===== config.mk =====
export PLATFORM = asap7
export DESIGN_NAME = fc_ctrl
export DESIGN_NICKNAME = d
export VERILOG_FILES = /design/src/rtl/fc_ctrl.sv
export SDC_FILE = /design/constraint.sdc
export NUM_CORES = 1
export LEC_CHECK = 0
export ABC_AREA = 0
export BUFFER_PORTS_ARGS = -buffer_cell BUFx2_ASAP7_75t_R
export CORE_ASPECT_RATIO = 2
export CORE_UTILIZATION = 30
export CORNER = TC
export CTS_CLUSTER_SIZE = 12
export DETAILED_ROUTE_END_ITERATION = 10
export GPL_TIMING_DRIVEN = 0
export SETUP_SLACK_MARGIN = 15.0
export SLEW_MARGIN = 40
export SYNTH_ARGS = -nofsm -noshare
export SYNTH_HDL_FRONTEND = slang
export SYNTH_SLANG_ARGS = --single-unit

===== constraint.sdc =====
# times in ps, capacitances in fF
create_clock -name clk -period 290 [get_ports clk]
set_input_delay 29 -clock clk [delete_from_list [all_inputs] [get_ports clk]]
set_output_delay 29 -clock clk [all_outputs]
set_load 2 [all_outputs]

===== src/rtl/fc_ctrl.sv =====
// Sequencer for one fully-connected layer: loads the input vector into the CIM
// input buffer, runs one bit-serial CIM pass per bit plane, then hands off to fc_func.
//   state     | meaning
//   s_idle    | waiting for i_start
//   s_load    | writing input elements into the buffer tiles
//   s_exec    | one-cycle kick of a CIM pass for bit plane bit_count
//   s_wait    | waiting for that pass to report done
//   s_handoff | holding o_func_start until fc_func reports busy
module fc_ctrl #(
  parameter int input_size    = 257,
  parameter int xbar_size     = 256,
  parameter int v_cim_tiles   = (input_size + xbar_size - 1) / xbar_size,
  parameter int datatype_size = 8,
  parameter int TW            = (v_cim_tiles > 1) ? $clog2(v_cim_tiles) : 1
) (
  input  logic                             clk,
  input  logic                             rst,
  input  logic                             i_start,
  input  logic                             i_valid,
  input  logic [datatype_size-1:0]         i_data,
  input  logic                             i_cim_done,
  input  logic                             i_func_busy,
  output logic                             o_busy,
  output logic                             o_cim_busy,
  output logic                             o_ibuf_we,
  output logic [$clog2(xbar_size)-1:0]     o_ibuf_addr,
  output logic [TW-1:0]                    o_ibuf_tile,
  output logic [datatype_size-1:0]         o_ibuf_data,
  output logic                             o_cim_exec,
  output logic [$clog2(datatype_size)-1:0] o_bit_sel,
  output logic                             o_func_start
);

  localparam int AW = $clog2(xbar_size);
  localparam int BW = $clog2(datatype_size);
  localparam int LW = (input_size > 1) ? $clog2(input_size) : 1;

  typedef enum logic [2:0] {
    s_idle    = 3'd0,
    s_load    = 3'd1,
    s_exec    = 3'd2,
    s_wait    = 3'd3,
    s_handoff = 3'd4
  } state_e;

  state_e        state_q, state_d;
  logic [LW-1:0] load_count_q, load_count_d;
  logic [BW-1:0] bit_count_q, bit_count_d;
  logic [31:0]   load_ext;

  assign load_ext = 32'(load_count_q);

  always_comb begin
    state_d      = state_q;
    load_count_d = load_count_q;
    bit_count_d  = bit_count_q;
    case (state_q)
      s_idle: begin
        load_count_d = '0;
        bit_count_d  = '0;
        if (i_start) state_d = s_load;
      end
      s_load: begin
        if (i_valid) begin
          if (load_count_q == LW'(input_size - 1)) begin
            load_count_d = '0;
            state_d      = s_exec;
          end else begin
            load_count_d = load_count_q + LW'(1);
          end
        end
      end
      s_exec: state_d = s_wait;
      s_wait: begin
        if (i_cim_done) begin
          if (bit_count_q == BW'(datatype_size - 1)) begin
            bit_count_d = '0;
            state_d     = s_handoff;
          end else begin
            bit_count_d = bit_count_q + BW'(1);
            state_d     = s_exec;
          end
        end
      end
      s_handoff: if (i_func_busy) state_d = s_idle;
      default: begin
        state_d      = s_idle;
        load_count_d = '0;
        bit_count_d  = '0;
      end
    endcase
  end

  always_ff @(posedge clk) begin
    if (rst) begin
      state_q      <= s_idle;
      load_count_q <= '0;
      bit_count_q  <= '0;
    end else begin
      state_q      <= state_d;
      load_count_q <= load_count_d;
      bit_count_q  <= bit_count_d;
    end
  end

  // Outputs are forced low for the whole reset cycle, not just after the edge.
  always_comb begin
    o_busy       = 1'b0;
    o_cim_busy   = 1'b0;
    o_ibuf_we    = 1'b0;
    o_ibuf_addr  = '0;
    o_ibuf_tile  = '0;
    o_ibuf_data  = '0;
    o_cim_exec   = 1'b0;
    o_bit_sel    = '0;
    o_func_start = 1'b0;
    if (!rst) begin
      o_bit_sel = bit_count_q;
      case (state_q)
        s_load: begin
          o_busy      = 1'b1;
          o_cim_busy  = 1'b1;
          o_ibuf_we   = i_valid;
          o_ibuf_data = i_data;
          o_ibuf_addr = AW'(load_ext % xbar_size);
          o_ibuf_tile = TW'(load_ext / xbar_size);
        end
        s_exec: begin
          o_busy     = 1'b1;
          o_cim_busy = 1'b1;
          o_cim_exec = 1'b1;
        end
        s_wait: begin
          o_busy     = 1'b1;
          o_cim_busy = 1'b1;
        end
        s_handoff: begin
          o_busy       = 1'b1;
          o_func_start = 1'b1;
        end
        default: ;
      endcase
    end
  end

endmodule


* Word level (Yosys, flattened, before mapping)
Index checks and enable logic that the tools add are counted.
** Cells by class
- Add/sub/neg operators :: 2
- Equality and inequality tests :: 11
- Mux-type cells :: 30
- Bitwise gates (word level) :: 2
- Reductions and logical operators :: 8
** Operators with widths (number)
- 2-to-1 mux 8 bit :: 4
- 2-to-1 mux 3 bit :: 9
- 2-to-1 mux 9 bit :: 2
- one-hot mux 9 bit (2 select lines) :: 1
- one-hot mux 3 bit (5 select lines) :: 1
- 2-to-1 mux 1 bit :: 12
- inequality test 2 bit, second input constant :: 5
- adder 9 x 1 -> 9 bit, second input constant :: 1
- == test 9 bit, second input constant :: 1
- OR reduction 3 bit :: 3
- == test 3 x 2 -> 1 bit, second input constant :: 2
- == test 3 bit, second input constant :: 2
- one-hot mux 3 bit (2 select lines) :: 1
- AND reduction 5 bit :: 1
- AND reduction 2 bit :: 2
- OR reduction 4 bit :: 1
- adder 3 x 1 -> 3 bit, second input constant :: 1
- == test 3 x 1 -> 1 bit, second input constant :: 1
- zero test 3 bit :: 1
- NOT 1 bit :: 2
** Word-level totals
- Bits in registers :: 15
- Output and inout port bits :: 25
- Logic and storage cells :: 56

* Longest topological paths before layout
Gate-level depths: netlist of run 1.
- Depth after elaboration :: 4
- Depth in mapped cells :: 6

* Worst setup path before layout of run 1
Ideal clock, no wire load.
- Kind :: reg2reg
- From :: register state_q[1]
- To :: register load_count_q[6]
- Setup time :: 20.3 ps
- Arrival :: 235.3 ps
- Path slack :: 34.4 ps
- Stages on the path, launching flop included :: 7
- Buffers on the path :: 1
- Period minus slack after synthesis :: 255.6 ps
- Cells stage by stage :: DFFHQNx1 > BUFx6f > OA211x2 > AOI21x1 > OR3x2 > OR2x2 > AND3x2
** Between the ends
- Word-level cells in the longest chain between the ends :: 4
** RTL lines
- from (decl) :: RTL line 46 : state_e state_q, state_d;
- from (signal assigned) :: RTL line 96 : state_q <= s_idle;
- from (signal assigned) :: RTL line 100 : state_q <= state_d;
- == test 3 bit or == test 3 x 2 -> 1 bit (tied branches) :: RTL line 57 : case (state_q)
- OR reduction 3 bit (no line)
- NOT 1 bit (no line)
- AND reduction 2 bit (no line)
- to (signal assigned) :: RTL line 101 : load_count_q <= load_count_d;
- to (decl) :: RTL line 47 : logic [LW-1:0] load_count_q, load_count_d;
Several ways; a longest one is shown, not always the timed one.
A chain may end at the register's enable or synchronous reset.

* Worst setup path in the final report of run 1
- From :: register state_q[1]
- To :: output o_ibuf_data[5]
** Between the ends
- Word-level cells in the longest chain between the ends :: 3
** RTL lines
- == test 3 x 1 -> 1 bit :: RTL line 119 : case (state_q)
- 2-to-1 mux 8 bit :: RTL line 119
- 2-to-1 mux 8 bit :: RTL line 117 : if (!rst) begin
- to (decl) :: RTL line 28 : output logic [datatype_size-1:0] o_ibuf_data,
Every way passes these cells.

==> results of run 1 <==
-- state kept, by name (all words and copies together) (netlist names) --
signal and flops:
state_q 3, bit_count_q 3, load_count_q 9
-- cells by family (layout without fill, tap and decap cells) --
family / Yosys count / in the layout
flops: 15 / 15
buf+inv: 18 / 79
compound gates: 21 / 21
xor+xnor: 4 / 4
simple gates: 72 / 72
-- placed cells by master (no fill, tap or decap), drive strengths merged, types with 2 or more instances in the layout --
| cell | n |
|---|---|
| AND2 | 16 |
| AND3 | 8 |
| AND4 | 2 |
| AO21 | 2 |
| AOI21 | 6 |
| AOI211 | 2 |
| BUF | 69 |
| DFFHQN | 15 |
| INV | 10 |
| NAND2 | 6 |
| NOR2 | 19 |
| OA21 | 2 |
| OA211 | 3 |
| OAI21 | 5 |
| OR2 | 2 |
| OR3 | 13 |
| OR4 | 3 |
| OR5 | 2 |
| XNOR2 | 3 |
-- worst min-delay path: cells and delay by family --
family / cells / cell delay [ps]
and+or+nand+nor: 1 / 15
buffers and inverters: 2 / 24
AOI/OAI and AO/OA: 1 / 16
-- power by group --
group	internal, mW	leakage, nW	switching, mW	total (mW)
Clock	0.0141	0.273	0.0201	0.0341
Combinational	0.0394	22.9	0.0365	0.0760
Sequential	0.0640	3.30	0.000988	0.0650
-- layer usage --
| layer | wire (um) | track usage [%] | vias up |
|---|---|---|---|
| M2 | 125 | 9.56 | 703 |
| M5 | 6 | 1.32 | 0 |
| M1 | - | - | 558 |
| M7 | 0 | 0 | - |
| M6 | 0 | 0 | 0 |
| M4 | 31 | 1.81 | 12 |
| M3 | 221 | 12.3 | 73 |
-- through the flow --
stage | std cells | hold WS, ps | worst slack [ps]
floorplan | 130 | 55.2 | 34.4
global placement | 242 | 61.2 | 22.0
detailed placement | 242 | 62.9 | 18.7
CTS | 253 | 23.0 | 0.950
global route | 265 | 22.7 | -7.22
finish | 265 | 22.4 | 2.59
-- cell type report --
class / count / share of cell area (%)
buffer: 7 / 3.08
clock buffer: 4 / 1.21
inverter: 10 / 2.36
multi-input combinational: 97 / 42.4
sequential: 15 / 18.1
tap: 74 / 8.94
timing repair buffer: 58 / 23.9
-- final timing paths --
kind              slack, ps                           end                          from  cells past startpoint
setup / recovery          3                o_ibuf_data[5]       state_q[1]$_SDFFE_PP0P_                      7
hold / removal           22       state_q[0]$_SDFFE_PP0P_                   i_func_busy                      4
setup reg to reg          4  load_count_q[6]$_SDFFE_PP0P_       state_q[1]$_SDFFE_PP0P_                      8
hold reg to reg          66  load_count_q[7]$_SDFFE_PP0P_  load_count_q[7]$_SDFFE_PP0P_                      1
-- what timing repair did --
item | 4_1_cts | 5_1_grt
setup endpoints to repair | 19 | 27
pin swaps | 6 | 9
gates resized for setup | 24 | 30
hold endpoints to repair | 0 | 0
gates cloned | 1 | 0
setup buffers | 7 | 12
==> qor.csv, run 1 <==
stage,metric,value,unit
layout,"Design Area, Final",24.1,um^2
routing,DR vias/cell,5.08,
synth,Yosys cell types,29,
synth,post-synthesis compound-gate area fraction,16.4,%
synth,sequential area share after synthesis,28.6,%
placement,routability cong.,0.541,
clocking,CTS tree,built,
worst_setup_path,CP peak stage delay,59,ps
worst_setup_path,CP Cell Sequence,"BUFx6f, INVx5, OR3x1, NOR2x1, BUFx3, AND2x2, BUFx6f",
synth,ys flop type,DFFHQNx1,
synth,#FFs+latches synth,15,
worst_setup_path,slowest library cell on the worst path,DFFHQNx1,
outcome,status,finished clean,
synth,cell with the most instances after synthesis,NOR2x1,
synth,Syn Std Cell Area,15.3,um^2
synth,largest family of logic cells by synthesized area,simple AND/OR/NAND/NOR gates,
routing,total iterations of the first detailed-routing run,2,
synth,top cell type's share of synthesized area,28.6,%
grt,first-pass GRT wire length,582,um
clocking,hold_buf cts,0,
synth,share of synthesized registers carrying an async set or reset,0,%
die,Die ar.,85.3,um^2
clocking,worst-skew pair later-pin latency,44,ps
clocking,clk root buf,BUFx2,
synth,Commonest cells post-synth,"19 x NOR2x1, 16 x AND2x2, 15 x DFFHQNx1",
grt,largest net degree at the start of global routing,11,
die,Rows,37,
sta,Tightest Pin Transition,59.7,ps
pwr,VDD IR max,2.09,mV
grt,number of global-route vias before repair,1308,
synth,yosys warns,1,
layout,area delta synth->final,57.6,%
synth,Mapped Cells,130,
sta,final setup TNS,0,ps
hold_path,worst hold-check path type,input port to register,
die,Die W,7.05,um
pwr,Leak Pwr,26.5,nW
synth,Mapped Nets,144,
sta,Max Fclk,3480,MHz
routing,Final ANT Viol Nets,0,
die,Initial Utilization,30.5,%
clocking,clk sink count,15,
worst_setup_path,Buf/Inv on CP,4,
synth,xor/xnor cell area share of the yosys netlist,4.29,%
grt,total track usage,5.22,%
worst_setup_path,CP required,261,ps
layout,# diodes,0,
placement,post-DP HPWL,285,um
worst_setup_path,Setup crit start kind,register,
layout,Finished Core Util,48.1,%
die,# IOs,39,
worst_setup_path,"Worst Path Class, Setup",register to output port,
sta,Slew HR,81.4,%
clocking,Clock Pin Slew Worst Setup and Hold Paths,29,ps
layout,area of the multi-input gates,10.2,um^2
routing,Iter 0 DRT Violations,9,
sta,Hold Fails Final Rpt,0,
layout,Final nets,206,
clocking,H-tree lvl count,1,
die,Chip Height,12.1,um
flow_run,# Max-Cap Violations,0,
sta,Final Cycle Share,99.1,%
placement,PortBufs,38,
synth,simple-gate portion of the synthesized area,42.9,%
synth,"area leader, netlist",DFFHQNx1,
routing,Routed WL,384,um
routing,Wirelength per Cell,1.45,um
layout,storage element area,4.37,um^2
worst_setup_path,crit end category,output port,
sta,Worst Skew,4.03,ps
pwr,Pwr Total,175,uW
synth,synth top area cells,"DFFHQNx1 29%, NOR2x1 11%, AND2x2 9.1%",
routing,via count,1346,
sta,min Tclk post-route,287,ps
clocking,CTS max path bufs,2,
sta,"Slew Viols, Final",0,
routing,DRC Markers,0,
worst_setup_path,Critical Path Most Common Cell,BUFx6f,
clocking,Num CTS Buffers,3,
sta,Final Setup Violations,0,
worst_setup_path,CP max FO,5,
synth,Adder-Cell Fraction of Synth Area,0,%
pwr,power per cell area,7260,nW/um^2
synth,Mapped Avg Cell Area,0.118,um^2
layout,ratio of cells with drive above 1 in the final layout,57.1,%
layout,FILL cells,291,
worst_setup_path,Crit path max-delay family,simple AND/OR/NAND/NOR gates,
die,Core Region,50.2,um^2
grt,global route total overflow,0,
placement,placed standard-cell area,20.2,um^2
worst_setup_path,Critical Path AT,258,ps
sta,unrepaired setup endpoints after global routing,yes,
No activity file was read; power rests on OpenSTA's default activity.
==> run 2: changes to the inputs <==
--- a/config.mk
+++ b/config.mk
@@ -6,12 +6,12 @@
 export NUM_CORES = 1
 export LEC_CHECK = 0
 export ABC_AREA = 0
-export BUFFER_PORTS_ARGS = -buffer_cell BUFx2_ASAP7_75t_R
 export CORE_ASPECT_RATIO = 2
 export CORE_UTILIZATION = 30
 export CORNER = TC
 export CTS_CLUSTER_SIZE = 12
 export DETAILED_ROUTE_END_ITERATION = 10
+export DONT_BUFFER_PORTS = 1
 export GPL_TIMING_DRIVEN = 0
 export SETUP_SLACK_MARGIN = 15.0
 export SLEW_MARGIN = 40
==> qor.csv, run 2 (synthesis gave the netlist of run 1 again) <==
stage,metric,value,unit
outcome,status,finished clean,
layout,"Design Area, Final",19.5,um^2
layout,area delta synth->final,27.6,%
worst_setup_path,"setup slack, reg-to-reg",25,ps
clocking,Num CTS Buffers,3,
layout,"most common cell after layout, fill and taps aside",NOR2x1,
layout,# diodes,0,
routing,DRC Markers,0,
pwr,Pwr Total,167,uW
sta,Max Fclk,3670,MHz
placement,post-DP HPWL,264,um
clocking,clk root buf,BUFx2,
pwr,sw frac,31.7,%
grt,largest net degree at the start of global routing,11,
clocking,clk sink count,15,
sta,final setup TNS,0,ps
routing,DR vias/cell,5.32,
layout,Finished Core Util,38.9,%
pwr,Flop pwr share,39.0,%
grt,total track usage,4.79,%
hold_path,hold path startpoint,rst,
worst_setup_path,Critical Path AT,244,ps
clocking,worst-skew pair later-pin latency,44,ps
worst_setup_path,CP required,261,ps
die,Chip Height,12.1,um
die,Initial Utilization,30.5,%
die,# IOs,39,
placement,placed standard-cell area,17.5,um^2
layout,most frequent cells in the layout,"18 x NOR2x1, 15 x DFFHQNx1, 12 x OR3x1, 12 x BUFx3, 9 x AND2x2",
clocking,H-tree lvl count,1,
pwr,power per cell area,8520,nW/um^2
routing,Wirelength per Cell,1.53,um
layout,Largest register FFs,9,
die,Rows,37,
pwr,clock share of power,27.4,%
sta,Final Setup Violations,0,
worst_setup_path,crit end category,output port,
pwr,Cell Int Power,114,uW
clocking,CTS tree,built,
sta,Slew HR,82.3,%
pwr,Leak Pwr,18.1,nW
die,Die W,7.05,um
die,Die ar.,85.3,um^2
sta,Tightest Pin Transition,56.5,ps
layout,largest registers,"load_count_q (9), bit_count_q (3), state_q (3)",
pwr,switching pwr,52.8,uW
worst_setup_path,"Worst Path Class, Setup",register to output port,
routing,total iterations of the first detailed-routing run,4,
worst_setup_path,CP max FO,10,
hold_path,worst hold-check path type,input port to register,
worst_setup_path,worst flop-to-flop path startpoint,state_q[2]$_SDFFE_PP0P_,
placement,Inst Count DP,204,
sta,Final Cycle Share,94.0,%
pwr,Comb power frac,33.6,%
sta,WHS,2.59,ps
worst_setup_path,Reg2Reg Depth,7,
placement,PortBufs,0,
grt,first-pass GRT wire length,537,um
routing,Routed WL,335,um
placement,routability cong.,0.552,
routing,Iter 0 DRT Violations,41,
pwr,VDD IR max,3.68,mV
layout,Final nets,160,
hold_path,Hold Path Stages,2,
sta,min Tclk post-route,273,ps
sta,unrepaired setup endpoints after global routing,yes,
routing,Final ANT Viol Nets,0,
routing,via count,1165,
layout,Biggest register,load_count_q,
sta,Hold Fails Final Rpt,0,
grt,global route total overflow,0,
clocking,CTS max path bufs,2,
sta,"Slew Viols, Final",0,
layout,ratio of cells with drive above 1 in the final layout,39.3,%
sta,Final WS setup,17.4,ps
layout,Finished Layout Cells,219,
placement,dpl ws,20.6,ps
worst_setup_path,r2r endpoint,bit_count_q[2]$_SDFFE_PP0P_,
die,Core Region,50.2,um^2
clocking,Clock Pin Slew Worst Setup and Hold Paths,29,ps
sta,Worst Skew,3.57,ps
grt,number of global-route vias before repair,1173,
clocking,hold_buf cts,0,
hold_path,Hold Path End,bit_count_q[1]$_SDFFE_PP0P_,
worst_setup_path,Setup crit start kind,register,
flow_run,# Max-Cap Violations,0,
-- run 2: worst max-delay path by stage --
| stage | startpoint | endpoint | slack, ps | cells past startpoint |
|---|---|---|---|---|
| after floorplan | state_q[1]$_SDFFE_PP0P_ | load_count_q[6]$_SDFFE_PP0P_ | 34 | 6 |
| after global placement | state_q[1]$_SDFFE_PP0P_ | load_count_q[6]$_SDFFE_PP0P_ | 22 | 6 |
| after detailed placement | state_q[1]$_SDFFE_PP0P_ | load_count_q[6]$_SDFFE_PP0P_ | 21 | 6 |
| after CTS | state_q[1]$_SDFFE_PP0P_ | o_busy | 15 | 5 |
| after global routing | state_q[2]$_SDFFE_PP0P_ | o_ibuf_addr[1] | 7 | 6 |
| final | state_q[0]$_SDFFE_PP0P_ | o_ibuf_addr[1] | 17 | 5 |
-- run 2: critical path, stage by stage, from the launching register on --
cell and delay (ps):
DFFHQNx1 55, BUFx4f 28, OR3x1 42, NOR2x1 22, BUFx3 29, AND2x4 23
-- run 2: area by class of cell --
| type | instances | area [um^2] |
|---|---|---|
| multi-input combinational | 97 | 10.2 |
| timing repair buffer | 12 | 1.11 |
| sequential | 15 | 4.37 |
| tap | 74 | 2.16 |
| inverter | 10 | 0.569 |
| fill | 254 | 30.6 |
| clock buffer | 4 | 0.423 |
| buffer | 7 | 0.714 |
-- run 2: power groups by stage --
| stage | registers (mW) | clock network, mW | logic, mW |
|---|---|---|---|
| 2_1_floorplan | 0.0675 | 0 | 0.0431 |
| 3_3_place_gp | 0.0676 | 0 | 0.0472 |
| 3_5_place_dp | 0.0676 | 0 | 0.0476 |
| 4_1_cts | 0.0649 | 0.0459 | 0.0551 |
| 5_1_grt | 0.0649 | 0.0474 | 0.0583 |
| 6_report | 0.0649 | 0.0457 | 0.0559 |
-- run 2: layer usage --
layer | share of wire, % | wire (um) | vias up | global-route usage (%)
M7 | 0 | 0 | - | 0
M6 | 0 | 0 | 0 | 0
M5 | 2.4 | 8 | 0 | 1.22
M4 | 9.9 | 33 | 17 | 1.66
M3 | 55 | 183 | 68 | 10.9
M2 | 33 | 110 | 614 | 9.27
M1 | - | - | 466 | -
-- run 2: timing repair --
item                                    in CTS  in global routing
endpoints found under the setup margin      17                 18
gates resized for setup                     15                  3
endpoints found under the hold margin        0                  0
pin swaps                                    4                  5
cloned                                       1                  0
setup buffers                               11                  0
